[config.mk]
export PLATFORM = asap7
export DESIGN_NAME = demux_14
export DESIGN_NICKNAME = d
export VERILOG_FILES = /design/src/rtl/mux_demux_pkg.sv /design/src/rtl/demux_lane_reg.sv /design/src/rtl/demux_14.sv
export SDC_FILE = /design/constraint.sdc
export NUM_CORES = 1
export LEC_CHECK = 0
export BUFFER_PORTS_ARGS = -buffer_cell BUFx2_ASAP7_75t_R
export CAP_MARGIN = 20
export CORE_ASPECT_RATIO = 1.2
export CORE_UTILIZATION = 35
export CORNER = BC
export CTS_BUF_LIST = BUFx2_ASAP7_75t_R BUFx4_ASAP7_75t_R BUFx8_ASAP7_75t_R
export CTS_CLUSTER_DIAMETER = 25
export DETAILED_ROUTE_END_ITERATION = 7
export GPL_ROUTABILITY_DRIVEN = 1
export PLACE_DENSITY = 0.7
export SLEW_MARGIN = 20
export SYNTH_ARGS = -nofsm -noshare
export SYNTH_HDL_FRONTEND = slang
export SYNTH_SLANG_ARGS = --single-unit
[constraint.sdc]
# times in ps, capacitances in fF
create_clock -name clk -period 201 [get_ports clk]
set_input_delay 40.2 -clock clk [delete_from_list [all_inputs] [get_ports clk]]
set_output_delay 40.2 -clock clk [all_outputs]
set_load 5 [all_outputs]
[src/rtl/mux_demux_pkg.sv]
// Shared definitions for the 4:1 valid/data mux and its 1:4 demux counterpart.
// Lane indices are sized so they wrap 3 -> 0 on their own.
package mux_demux_pkg;

  localparam int DEF_DATA_W = 4;
  localparam int NUM_LANES  = 4;
  localparam int LANE_W     = 2;

  typedef logic [LANE_W-1:0] lane_idx_t;

  function automatic lane_idx_t next_lane(input lane_idx_t cur);
    return cur + lane_idx_t'(1);
  endfunction

endpackage

[src/rtl/demux_lane_reg.sv]
// One-entry output register for a single demux lane with valid/ready handshake.
// A load in the same cycle as a drain wins, so a busy lane streams without bubbles.
module demux_lane_reg #(
  parameter int DATA_W = 4
) (
  input  logic              clk,
  input  logic              reset_L,
  input  logic              load,
  input  logic [DATA_W-1:0] din,
  input  logic              ready,
  output logic [DATA_W-1:0] data,
  output logic              valid,
  output logic              can_load
);

  assign can_load = ~valid | ready;

  always_ff @(posedge clk or negedge reset_L) begin
    if (!reset_L) begin
      valid <= 1'b0;
      data  <= '0;
    end else if (load) begin
      valid <= 1'b1;
      data  <= din;
    end else if (valid && ready) begin
      valid <= 1'b0;
    end
  end

endmodule

[src/rtl/demux_14.sv]
// Round-robin 1:4 demultiplexer: successive accepted words go to lanes 0,1,2,3,0,...
// A full, stalled lane blocks the input; rotation never skips ahead to a free lane.
module demux_14
  import mux_demux_pkg::*;
#(
  parameter int DATA_W = DEF_DATA_W
) (
  input  logic              clk,
  input  logic              reset_L,
  input  logic [DATA_W-1:0] data_in,
  input  logic              valid_in,
  output logic              ready_in,
  output logic [DATA_W-1:0] data_0,
  output logic [DATA_W-1:0] data_1,
  output logic [DATA_W-1:0] data_2,
  output logic [DATA_W-1:0] data_3,
  output logic              valid_0,
  output logic              valid_1,
  output logic              valid_2,
  output logic              valid_3,
  input  logic              ready_0,
  input  logic              ready_1,
  input  logic              ready_2,
  input  logic              ready_3,
  output logic [LANE_W-1:0] lane_sel
);

  logic [NUM_LANES-1:0] lane_ready;
  logic [NUM_LANES-1:0] lane_load;
  logic [NUM_LANES-1:0] lane_valid;
  logic [NUM_LANES-1:0] lane_can_load;
  logic [DATA_W-1:0]    lane_data [NUM_LANES];
  logic                 accept;

  assign lane_ready = {ready_3, ready_2, ready_1, ready_0};

  // ready_in follows the selected lane only; ready_N -> ready_in is combinational.
  assign ready_in = lane_can_load[lane_sel];
  assign accept   = valid_in & ready_in;

  always_ff @(posedge clk or negedge reset_L) begin
    if (!reset_L) begin
      lane_sel <= '0;
    end else if (accept) begin
      lane_sel <= next_lane(lane_sel);
    end
  end

  for (genvar i = 0; i < NUM_LANES; i++) begin : g_lane
    assign lane_load[i] = accept && (lane_sel == lane_idx_t'(i));

    demux_lane_reg #(
      .DATA_W(DATA_W)
    ) u_lane (
      .clk     (clk),
      .reset_L (reset_L),
      .load    (lane_load[i]),
      .din     (data_in),
      .ready   (lane_ready[i]),
      .data    (lane_data[i]),
      .valid   (lane_valid[i]),
      .can_load(lane_can_load[i])
    );
  end

  assign data_0  = lane_data[0];
  assign data_1  = lane_data[1];
  assign data_2  = lane_data[2];
  assign data_3  = lane_data[3];
  assign valid_0 = lane_valid[0];
  assign valid_1 = lane_valid[1];
  assign valid_2 = lane_valid[2];
  assign valid_3 = lane_valid[3];

endmodule

Word-level counts from Yosys, hierarchy flattened
Cells that the tools add are included.
Word-level totals
  register bits: 22
  memories: 0
  output and inout port bits: 23
  bits in latches: 0
  word-level logic and storage cells: 46
  ROM bits: 0
  input port bits: 11
  memory bits (writable): 0
Cells by class
  divide/modulo/power cells: 0
  $add $sub $neg: 1
  bitwise operators: 9
  equal/unequal tests: 3
  multipliers: 0
  reductions and logical operators: 13
  magnitude comparators: 1
  shift operators: 0
  mux-type cells: 10
Operator list (count)
  2-to-1 mux 1 bit: 9
  logical AND 1 bit: 8
  nonzero test 2 bit: 4
  == test 2 bit (second input constant): 2
  inverter 1 bit: 4
  OR 1 bit: 4
  less-than comparator 2 x 3 -> 1 bit (second input constant): 1
  adder 2 x 1 -> 2 bit (second input constant): 1
  binary-select mux 1 bit (select 2 bit): 1
  == test 2 x 1 -> 1 bit (second input constant): 1
  zero test 2 bit: 1
  AND 1 bit: 1

Depth between registers and ports, before layout
Gate-level depths: netlist (run 1).
  word-level depth: 7
  gate-level depth with buffers: 5
  gate-level depth less buffers: 4

By module
A second synthesis (run 1) with hierarchy kept.
Second synthesis, totals
  cells, all modules: 114
  area, all modules: 15.790 um^2
By module, submodules not included
  demux_lane_reg: times used 4, cells an instance 22, area each 3.237 um^2, seq. area each 1.895 um^2
  demux_14: times used 1, cells an instance 26, area each 2.843 um^2, seq. area each 0.758 um^2

Least setup slack after synthesis (run 1)
Ideal clock, no wire load.
  path kind: register -> output
  start: reg lane_sel[0]
  end: out ready_in
  required time: 160.8 ps
  data arrival time: 131.0 ps
  stages on the path, launching flop included: 4
  slack: 29.8 ps
  path buffers: 0
  cell sequence: DFFASRHQNx1 > OR3x1 > OA211x2 > AO21x1
Between the ends
  cells in the longest elaborated chain, start to end: 2
Ends and longest elaborated chain
  from (decl): RTL line demux_14.sv:25  | output logic [LANE_W-1:0] lane_sel
  from (signal assigned): RTL line demux_14.sv:45  | lane_sel <= next_lane(lane_sel);
  binary-select mux 1 bit (select 2 bit): RTL line demux_14.sv:38  | assign ready_in = lane_can_load[lane_sel];
  2-to-1 mux 1 bit (implied by the code): RTL line demux_14.sv:38
  to (decl): RTL line demux_14.sv:12  | output logic ready_in,
Every way passes these cells. The select of a mux whose other input is x is not followed.

Worst setup path in the final report (run 1)
Ends and elaborated chain as after synthesis.

==> results.md, run 1 <==
- Clk Latency, worst-skew pair: about 34 ps
- Tot GR Track Use: under 10%
- Area of the multi-input gates: about 5.3 µm²
- Reg area: ~8.3 µm²
- Clk network pwr share: approximately 6.7%
- MaxCap Viol Count: 0
- #FFs+latches synth: 22
- Number of global-route vias before repair: roughly 1100
- Total gr overflow: 0
- Top FF cell, synth: DFFASRHQNx1
- Fraction of layout cells with a size suffix above 1: between 30% and 40%
- Setup TNS: -8.70 ps
- Fin crit share: 104%
- TritonCTS clock tree: built
- CP max FO: 3
- Bufs on Longest Clock Path: 2
- M3 WL: between 100 and 150 µm
- Post-synth ARST share: 100%
- Initial DRC Count: 42
- Layout area overhead: 32.7%
- Die X: approximately 8 µm
- Worst-Margin Slew: between 70 and 80 ps
- # setup viols final: 1
- Switching share of power: between 40 and 50%
- First-pass DRT Iterations: 2
- M4 wire length: roughly 23 µm
- Total power: just under 1 mW
- FP Rows: 26
- Post-DR wirelength/cell: between 1 and 1.5 µm
- Slew Limit Fails: 0
- Leakage Power: approximately 8.6 nW
- Htree depth: 1
- Tmin final: 210 ps
- Most frequent cells after synthesis: DFFASRHQNx1, INVx1, NOR2x1
- Gpl congestion: ~0.51
- Failing checks: negative setup slack
- I/O Buffers: 33
- Reg2reg end: g_lane[3].u_lane.valid$_DFFE_PN0P_
- Clk sink count: 22
- Post-CTS Hold Fix Bufs: 0
- Layout filler cell count: 240
- Final WL: 294 µm
- Area contributors post-synth: DFFASRHQNx1, NOR2x1, AO21x1
- First-pass GRT wire length: just under 500 µm
- Dpl ws: about 15 ps
- Die footprint: around 74 µm²
- Worst hold path class: in -> async
- Peak supply drop: 5880 µV
- RSZ-0062 raised after global routing: true
- Worst Path Required: approximately 160 ps
- Worst-path clk slew: ~25 ps
- Reg-to-reg startpoint: lane_sel[0]$_DFFE_PN0P_
- Synthesized area: ~15 µm²
- Pwr/cell area: roughly 48000 mW/mm²
- Antenna-violating nets left: 0
- Routed vias/inst: a little under 5
- Initial Utilization: a little over a third
- Syn avg cell area: approximately 0.14 µm²
- Largest net degree at the start of global routing: 23
- Post-Route Utilization: 48.3%
- Final Hold Vio Count: 0
- Final worst slack: -8.70 ps
- Internal power: 0.553 mW
- CORE AREA: approximately 42 µm²
- NetSw: approximately 0.43 mW
- Area leader, netlist: DFFASRHQNx1
- Outcome: complete, but fails checks
- Drc violations: 0
- Sequential share of power: 34.7%
- DIE HEIGHT: ~9.2 µm
- Post-route cell area: approximately 20 µm²
- R2R Setup Slk: 26 ps
- Vias: 1081
- Highest clock rate: around 4800 MHz
- Cells on worst reg2reg path: 5
- Final-stage net count: 179
- Synth Instances: roughly 110
- DRT M2 WL: roughly 110 µm
- DP HPWL: 229 µm
- CP endpoint kind: primary output
- Critical Path AT: approximately 170 ps
- Rel. slew slack: 77.4%
- Sequential area share after synthesis: roughly 54%
- DP Area: around 20 µm²
- I/O Pins: 34
- # diodes: 0
- Critical path type: reg -> out
- CTS Buf Count: 3
- Post-synth top area share: a little over half
- Synth unique cells: 19
- CP startpoint kind: register
- YS warnings: 1
- Clock skew: around 2.6 ps
- Root Driver: BUFx2
- Logic pwr share: 58.6%
[cell usage in the layout, fill, tap and decap left out]
master and count:
OA21x2 6, OR3x1 3, OR2x2 4, INVx4 2, DFFASRHQNx1 22, AO21x2 4
OA22x2 1, INVx1 22, AND3x1 1, AO21x1 14, BUFx3 6, NOR2x1 18
TIEHIx1 22, BUFx2 35, AND4x1 2, NAND2x1 2, OA211x2 1, AND4x2 1
[per-layer routing]
layer	part of all wire [%]	up-vias	track usage, %
M5	4.8	0	2.35
M1	-	427	-
M6	0	0	0
M4	7.8	16	2.19
M3	50	54	10.8
M2	37	584	10.1
M7	0	-	0
[per-stage QoR]
stage                     hold WS, ps  std cells
after floorplan                  23.3        129
after global placement           49.9        210
after detailed placement         49.8        210
after CTS                        12.6        218
after global routing             11.0        218
final                            11.9        218
[critical path, stage by stage, from the launching register on]
cell and delay, ps:
DFFASRHQNx1 47, BUFx3 18, INVx4 5, OR3x1 19
OA21x2 13, AO21x1 15, BUFx3 17
[cell families (layout without fill, tap and decap cells)]
group / count (synthesis) / count (layout) / synth area share [%]
AOI/OAI and AO/OA: 26 / 26 / 16.4
DFF: 22 / 22 / 54.5
other: 1 / 22 / 0.286
buffers and inverters: 28 / 65 / 10.8
and+or+nand+nor: 31 / 31 / 18.1
[sequential cells by signal (all words and copies together) (netlist names)]
name / flops
lane_sel: 2
g_lane.u_lane.valid: 4
g_lane.u_lane.data: 16
[final cells by class]
cell class / instances / share of cell area, %
inverter: 24 / 5.60
sequential: 22 / 41.1
tap: 52 / 7.47
timing repair buffer: 38 / 14.1
multi-input combinational: 57 / 26.0
clock buffer: 3 / 1.08
tie: 22 / 4.74
[worst max-delay path by stage]
stage | slack, ps | cells after the start | start | endpoint
final | -9 | 6 | lane_sel[0]$_DFFE_PN0P_ | ready_in
after global routing | -15 | 4 | lane_sel[0]$_DFFE_PN0P_ | ready_in
after CTS | -8 | 6 | lane_sel[0]$_DFFE_PN0P_ | ready_in
after detailed placement | 15 | 4 | lane_sel[0]$_DFFE_PN0P_ | ready_in
after global placement | 19 | 4 | lane_sel[0]$_DFFE_PN0P_ | ready_in
after floorplan | 30 | 3 | lane_sel[0]$_DFFE_PN0P_ | ready_in
[power by group through the flow]
stage / Sequential (mW) / Clock [mW] / Combinational (mW)
finish: 0.340 / 0.0662 / 0.575
global route: 0.346 / 0.0726 / 0.597
CTS: 0.342 / 0.0686 / 0.577
detailed placement: 0.358 / 0 / 0.532
global placement: 0.356 / 0 / 0.529
floorplan: 0.349 / 0 / 0.424
[timing repair]
| action | 4_1_cts | 5_1_grt |
|---|---|---|
| setup buffers | 5 | 0 |
| setup endpoints to repair | 1 | 1 |
| pin swaps | 0 | 0 |
| resized for setup | 2 | 0 |
Power figures use the tool's default switching activity.
==> run 2: changes to the inputs <==
--- a/config.mk
+++ b/config.mk
@@ -5,6 +5,7 @@
 export SDC_FILE = /design/constraint.sdc
 export NUM_CORES = 1
 export LEC_CHECK = 0
+export ABC_AREA = 1
 export BUFFER_PORTS_ARGS = -buffer_cell BUFx2_ASAP7_75t_R
 export CAP_MARGIN = 20
 export CORE_ASPECT_RATIO = 1.2
@@ -14,7 +15,7 @@
 export CTS_CLUSTER_DIAMETER = 25
 export DETAILED_ROUTE_END_ITERATION = 7
 export GPL_ROUTABILITY_DRIVEN = 1
-export PLACE_DENSITY = 0.7
+export PLACE_DENSITY = 0.68
 export SLEW_MARGIN = 20
 export SYNTH_ARGS = -nofsm -noshare
 export SYNTH_HDL_FRONTEND = slang
==> run 2 against run 1 <==
Against the previous run:
- largest power group unchanged
- non-clock buffer count grew 15
- sequential cell count is the same
- clock-buffer cell count is the same
- critical path type unchanged
- critical endpoint unchanged
- clock skew shrank 0.17 ps
- register-to-register slack lost 22 ps
- power grew 29%
- the flow still finishes with violations (negative setup slack)
- sequential share of layout area shrank 9.2 points
- clock power grew 3%
- cell area grew 29%
==> results.md, run 2 <==
- Final WL: 380 µm (+29%)
- Highest clock rate: 4730 MHz (-0.76%)
- Area leader, netlist: DFFASRHQNx1
- Slew Limit Fails: 0 (unchanged)
- Clock skew: 2.47 ps (-0.168 ps)
- Post-DR wirelength/cell: 1.45 µm (+7.5%)
- Sequential share of power: 24.1% (-11 points)
- Critical Path AT: 171 ps (+2 ps)
- Cells on worst reg2reg path: 9 (+4)
- Worst-path clk slew: 26 ps (about the same)
- Root Driver: BUFx2
- Drc violations: 0 (unchanged)
- # diodes: 0 (unchanged)
- Post-synthesis simple-gate area fraction: 30.7% (+13 points)
- Total gr overflow: 0 (unchanged)
- Layout area overhead: 34.3%
- Adder-cell share of the synthesized area: 0% (unchanged)
- Failing checks: negative setup slack
- # setup viols final: 1 (unchanged)
- Reg-to-reg startpoint: lane_sel[0]$_DFFE_PN0P_
- Bufs on Longest Clock Path: 2 (unchanged)
- TritonCTS clock tree: built
- Gpl congestion: 0.496 (-2.9%)
- Final Hold Vio Count: 0 (unchanged)
- Critical path type: reg -> out
- Clk Latency, worst-skew pair: 34 ps (about the same)
- Most frequent cells in the layout: BUFx2, INVx1, DFFASRHQNx1, TIEHIx1, OAI21x1
- Dpl ws: 10.8 ps (-4.44 ps)
- Peak supply drop: 8400 µV (+43%)
- Worst Path Required: 161 ps (about the same)
- DP HPWL: 297 µm (+30%)
- DIE HEIGHT: 10.2 µm (+10%)
- Htree depth: 1 (unchanged)
- Initial Utilization: 36.9% (+0.47 points)
- Leakage Power: 12.3 nW (+43%)
- DP Area: 24.6 µm² (+25%)
- Outcome: complete, but fails checks
- Reg2reg end: g_lane[3].u_lane.data[1]$_DFFE_PN0P_
- Largest net degree at the start of global routing: 23 (unchanged)
- Routed vias/inst: 5.16 (+4.1%)
- Fraction of layout cells with a size suffix above 1: 34.3% (-1.8 points)
- Tot GR Track Use: 5.45% (+0.25 points)
- Rel. slew slack: 77.0% (-0.36 points)
- Vias: 1353 (+25%)
- Synthesized area: 19.5 µm² (+27%)
- Final worst slack: -10.3 ps (-1.61 ps)
- Largest family of logic cells by synthesized area: simple AND/OR/NAND/NOR gates
- Post-synthesis compound-gate area fraction: 15.7% (-0.66 points)
- Worst hold path class: in -> async
- Non-Filler Instances: 262 (+20%)
- I/O Pins: 34 (unchanged)
- Top flop regs: g_lane.u_lane.data (16), g_lane.u_lane.valid (4), lane_sel (2)
- Clk network pwr share: 5.4% (-1.3 points)
- Most frequent cell after synthesis: INVx1
- FP Rows: 29 (+12%)
- NetSw: 0.638 mW (+49%)
- Worst-Margin Slew: 73.5 ps (+1.15 ps)
- Die footprint: 89.6 µm² (+21%)
- First-pass GRT wire length: 615 µm (+24%)
- Synth unique cells: 19 (unchanged)
- Die X: 8.81 µm (+9.6%)
- Sequential area share after synthesis: 42.8% (-12 points)
- Post-route cell area: 26.2 µm² (+29%)
- Area contributors post-synth: DFFASRHQNx1, NAND3x1, OAI21x1
- Dpl cells: 246 (+17%)
- Layout filler cell count: 296 (+23%)
- MaxCap Viol Count: 0 (unchanged)
- Post-synth top area share: 42.8% (-12 points)
- CP startpoint kind: register
- Synth Instances: 134 (+24%)
- RSZ-0062 raised after global routing: true
- Post-synthesis xor/xnor area fraction: 0.823% (+0.82 points)
- Logic pwr share: 70.5% (+12 points)
- YS warnings: 1 (unchanged)
- Internal power: 0.625 mW (+13%)
- Pwr/cell area: 48300 mW/mm² (about the same)
- #FFs+latches synth: 22 (unchanged)
- Largest Register: g_lane.u_lane.data
- Clk sink count: 22 (unchanged)
- Fin crit share: 105% (+0.80 points)
- Post-CTS Hold Fix Bufs: 0 (unchanged)
- R2R Setup Slk: 3 ps (-22 ps)
- Tmin final: 211 ps (+1.61 ps)
- I/O Buffers: 33 (unchanged)
- Syn avg cell area: 0.145 µm² (+2.6%)
- Number of global-route vias before repair: 1402 (+27%)
- Largest register FFs: 16 (unchanged)
- First-pass DRT Iterations: 2 (unchanged)
- CP endpoint kind: primary output
- Initial DRC Count: 30 (-29%)
- Total power: 1.26 mW (+29%)
- CTS Buf Count: 3 (unchanged)
- Most frequent cells after synthesis: INVx1, DFFASRHQNx1, OAI21x1
- Antenna-violating nets left: 0 (unchanged)
- CP max FO: 4 (+1)
- CORE AREA: 52.9 µm² (+26%)
- Switching share of power: 50.5% (+6.9 points)
- Post-synth ARST share: 100% (unchanged)
- Top FF cell, synth: DFFASRHQNx1
- Commonest non-fill, non-tap cell in the layout: BUFx2
- Final-stage net count: 217 (+21%)
==> run 2: changes by cell type in the layout (fill, tap and decap cells not counted), sizes merged, moves of 2 or more <==
cell | previous run | this run
AND4 | 3 | 0
AO21 | 18 | 4
AOI21 | 0 | 2
BUF | 41 | 56
INV | 24 | 27
NAND2 | 2 | 22
NAND3 | 0 | 16
NOR2 | 18 | 10
OA21 | 6 | 0
OAI21 | 0 | 20
OR2 | 4 | 0
OR3 | 3 | 0
==> run 2: metrics by stage <==
stage | TNS (ps) | util [%] | hold WS [ps]
6_report | -10.3 | 49.5 | 11.4
3_5_place_dp | 0 | 46.5 | 46.1
2_1_floorplan | -61.1 | - | 23.3
4_1_cts | -11.2 | 48.6 | 12.6
3_3_place_gp | 0 | 46.5 | 45.2
5_1_grt | -33.2 | 49.5 | 12.1
==> run 2: kinds of logic after synthesis <==
kind of cell	after synthesis
flops	22
xor+xnor	1
compound gates	27
simple gates	49
buf+inv	34
other cells	1
==> run 2: layout make-up <==
class	count	area (µm²)	area share (%)
sequential	22	8.34	31.9
timing repair buffer	53	4.43	16.9
tap	58	1.69	6.47
tie	22	0.962	3.68
inverter	27	1.25	4.79
multi-input combinational	77	9.26	35.4
clock buffer	3	0.219	0.836
==> run 2: repair_timing <==
item	CTS	global route
pin swaps	3	3
setup buffers	9	2
cloned	0	2
endpoints found under the hold margin	0	0
gates resized for setup	2	4
endpoints found under the setup margin	1	12
==> run 2: power groups by stage <==
| stage | Sequential (mW) | Combinational (mW) | Clock, mW |
|---|---|---|---|
| 6_report | 0.304 | 0.891 | 0.0681 |
| 5_1_grt | 0.308 | 0.926 | 0.0733 |
| 4_1_cts | 0.304 | 0.860 | 0.0698 |
| 3_3_place_gp | 0.314 | 0.783 | 0 |
| 2_1_floorplan | 0.312 | 0.618 | 0 |
| 3_5_place_dp | 0.316 | 0.785 | 0 |
==> run 2: how the worst max path moves through the flow <==
stage                     cells past startpoint                     from  slack [ps]                                   end
after floorplan                               7  lane_sel[0]$_DFFE_PN0P_          -7  g_lane[1].u_lane.data[0]$_DFFE_PN0P_
after global placement                        8  lane_sel[1]$_DFFE_PN0P_          10  g_lane[1].u_lane.data[1]$_DFFE_PN0P_
after detailed placement                      8  lane_sel[1]$_DFFE_PN0P_          11  g_lane[3].u_lane.data[0]$_DFFE_PN0P_
after CTS                                     6  lane_sel[1]$_DFFE_PN0P_         -11                              ready_in
after global routing                          6  lane_sel[0]$_DFFE_PN0P_         -17                              ready_in
final                                         6  lane_sel[0]$_DFFE_PN0P_         -10                              ready_in
==> run 2: worst max-delay path: stages, from the launching register on <==
cell,delay (ps)
DFFASRHQNx1,62
INVx4,16
NAND2x2,9
NOR2x1,9
NOR2x1,11
NAND2x1,12
BUFx3,18
==> run 2: per-layer routing <==
| metal | GRT usage [%] | up-vias | wire length, µm | share of wire (%) |
|---|---|---|---|---|
| M1 | - | 529 | - | - |
| M2 | 10.8 | 747 | 128 | 34 |
| M3 | 11.3 | 56 | 202 | 53 |
| M4 | 1.94 | 21 | 30 | 7.9 |
| M5 | 2.64 | 0 | 19 | 5.0 |
| M6 | 0 | 0 | 0 | 0 |
| M7 | 0 | - | 0 | 0 |
==> run 3: changes to the inputs <==
--- a/config.mk
+++ b/config.mk
@@ -6,7 +6,7 @@
 export NUM_CORES = 1
 export LEC_CHECK = 0
 export ABC_AREA = 1
-export BUFFER_PORTS_ARGS = -buffer_cell BUFx2_ASAP7_75t_R
+export BUFFER_PORTS_ARGS = -buffer_cell BUFx4_ASAP7_75t_R
 export CAP_MARGIN = 20
 export CORE_ASPECT_RATIO = 1.2
 export CORE_UTILIZATION = 35
==> run 3 against run 2 <==
Against the previous run:
- the flow still finishes with violations (negative setup slack)
- clock power rose by 38%
- first-iteration DRC count fell by 27%
- cell area rose by 5.0%
- global-route usage rose by 0.089 points
- worst setup slack improved by 2.8 ps
- clock-buffer cell count rose by 1
- die area did not move
- via count fell by 2.2%
- power rose by 7.6%
- final cell count did not move
- worst hold slack got worse by 4.0 ps
- largest cell class unchanged
==> results.md, run 3 (same netlist as run 2, synthesis figures left out) <==
- Worst hold path class: in -> async
- CP endpoint kind: primary output
- Worst path top cell family by delay: flip-flops
- Top flop regs: g_lane.u_lane.data (16), g_lane.u_lane.valid (4), lane_sel (2)
- CORE AREA: 52.9 µm² (unchanged)
- Root Driver: BUFx2
- Setup TNS: -7.52 ps (+2.78 ps)
- DIE HEIGHT: 10.2 µm (unchanged)
- Critical path type: reg -> out
- FP Rows: 29 (unchanged)
- Final WL: 383 µm (+0.79%)
- Worst Path Required: 161 ps (about the same)
- Largest register FFs: 16 (unchanged)
- Tmin final: 209 ps (-2.78 ps)
- DP Area: 25.5 µm² (+3.9%)
- Critical Path Start: lane_sel[1]$_DFFE_PN0P_
- Commonest non-fill, non-tap cell in the layout: BUFx4
- Clk sink count: 22 (unchanged)
- Final Hold Vio Count: 0 (unchanged)
- Number of global-route vias before repair: 1357 (-3.2%)
- Rel. slew slack: 85.9% (+8.9 points)
- Final worst slack: -7.52 ps (+2.78 ps)
- Antenna-violating nets left: 0 (unchanged)
- Outcome: complete, but fails checks
- DP HPWL: 291 µm (-1.9%)
- Worst-path clk slew: 27 ps (about the same)
- Largest net degree at the start of global routing: 23 (unchanged)
- Htree depth: 1 (unchanged)
- CP Cell Sequence: BUFx6f, INVx6, NAND2x2, NOR2x1, NOR2x1, NAND2x1, BUFx6f
- MaxCap Viol Count: 0 (unchanged)
- CTS Buf Count: 3 (unchanged)
- Peak supply drop: 7340 µV (-13%)
- Fin crit share: 104% (-1.4 points)
- Final-stage net count: 216 (-0.46%)
- Die X: 8.81 µm (unchanged)
- Max incr delay on CP: 47 ps (-16 ps)
- CP startpoint kind: register
- Clk Latency, worst-skew pair: 35 ps (about the same)
- Initial Utilization: 36.9% (unchanged)
- Layout filler cell count: 273 (-7.8%)
- First-pass DRT Iterations: 4 (+2)
- Worst-Margin Slew: 45.1 ps (-28.4 ps)
- Crit-path slowest cell: DFFASRHQNx1
- Hold_ws: 7.38 ps (-4.00 ps)
- Highest clock rate: 4800 MHz (+1.3%)
- Post-CTS Hold Fix Bufs: 0 (unchanged)
- Vias: 1323 (-2.2%)
- TritonCTS clock tree: built
- Gpl congestion: 0.489 (-1.4%)
- Layout area overhead: 41.0%
- Slew Limit Fails: 0 (unchanged)
- Drc violations: 0 (unchanged)
- Dpl cells: 246 (unchanged)
- CP bufs+invs: 3 (+1)
- # setup viols final: 1 (unchanged)
- CP max FO: 4 (unchanged)
- Initial DRC Count: 22 (-27%)
- I/O Pins: 34 (unchanged)
- Reg-to-reg startpoint: lane_sel[1]$_DFFE_PN0P_
- Fraction of layout cells with a size suffix above 1: 35.3% (+0.98 points)
- Tot GR Track Use: 5.54% (+0.089 points)
- RSZ-0062 raised after global routing: true
- First-pass GRT wire length: 625 µm (+1.6%)
- Pwr/cell area: 49500 mW/mm² (+2.5%)
- Bufs on Longest Clock Path: 2 (unchanged)
- I/O Buffers: 33 (unchanged)
- Most frequent cells in the layout: BUFx4, INVx1, DFFASRHQNx1, TIEHIx1, OAI21x1
- Total gr overflow: 0 (unchanged)
- Routed vias/inst: 5.05 (-2.2%)
- Total power: 1.36 mW (+7.6%)
- Die footprint: 89.6 µm² (unchanged)
- Largest Register: g_lane.u_lane.data
- Failing checks: negative setup slack
- Critical Path AT: 168 ps (-3 ps)
- Clock skew: 2.71 ps (+0.242 ps)
- Post-Route Utilization: 52.0% (+2.5 points)
- Post-DR wirelength/cell: 1.46 µm (+0.79%)
- Leakage Power: 13.7 nW (+12%)
- Post-route cell area: 27.5 µm² (+5.0%)
- Non-Filler Instances: 262 (unchanged)
- Dpl ws: 11.5 ps (+0.693 ps)
- # diodes: 0 (unchanged)
run 3: cell type report:
| type | count | area [µm²] | area share [%] |
|---|---|---|---|
| well taps | 58 | 1.69 | 6.16 |
| flip-flops and latches | 22 | 8.34 | 30.4 |
| clock buffers | 4 | 0.394 | 1.43 |
| inverters | 27 | 1.33 | 4.83 |
| multi-input cells | 77 | 9.37 | 34.1 |
| tie cells | 22 | 0.962 | 3.50 |
| repair buffers | 52 | 5.38 | 19.6 |
run 3: metal layers:
layer | global-route usage (%) | vias up | routed length, µm
M1 | - | 528 | -
M2 | 10.9 | 716 | 131
M3 | 11.9 | 57 | 206
M4 | 1.71 | 22 | 25
M5 | 2.44 | 0 | 19
M6 | 0 | 0 | 0
M7 | 0 | - | 0
run 3: report_power, final:
| part | leakage, nW | internal (mW) | switching (mW) | total, mW |
|---|---|---|---|---|
| Clock | 0.283 | 0.0428 | 0.0511 | 0.0938 |
| Combinational | 11.0 | 0.401 | 0.570 | 0.970 |
| Sequential | 2.46 | 0.263 | 0.0319 | 0.295 |
| Total | 13.7 | 0.707 | 0.653 | 1.36 |
run 3: timing repair:
action                                  in CTS  in global routing
setup buffers                               10                  2
gates resized for setup                     11                  2
endpoints found under the setup margin       1                  8
pin swaps                                    4                  2
run 3: worst register-to-register path: stages, from the launching register on:
cell and delay, ps:
DFFASRHQNx1 47, BUFx6f 19, INVx6 9, NAND2x2 8, NOR2x1 9, NOR2x1 13
BUFx3 15, AOI21x1 13, BUFx10 24, NAND3x1 21, NAND2x2 9
run 3: final timing paths:
path / end / slack (ps) / cells after the start
min in group clk: g_lane[2].u_lane.valid$_DFFE_PN0P_ / 22 / 2
worst max-delay path: ready_in / -8 / 7
worst max register to register: g_lane[2].u_lane.data[2]$_DFFE_PN0P_ / 3 / 10
worst min register to register: g_lane[0].u_lane.data[1]$_DFFE_PN0P_ / 46 / 3
worst min-delay path: g_lane[3].u_lane.data[3]$_DFFE_PN0P_ / 7 / 1
max in group asynchronous: lane_sel[0]$_DFFE_PN0P_ / 182 / 1
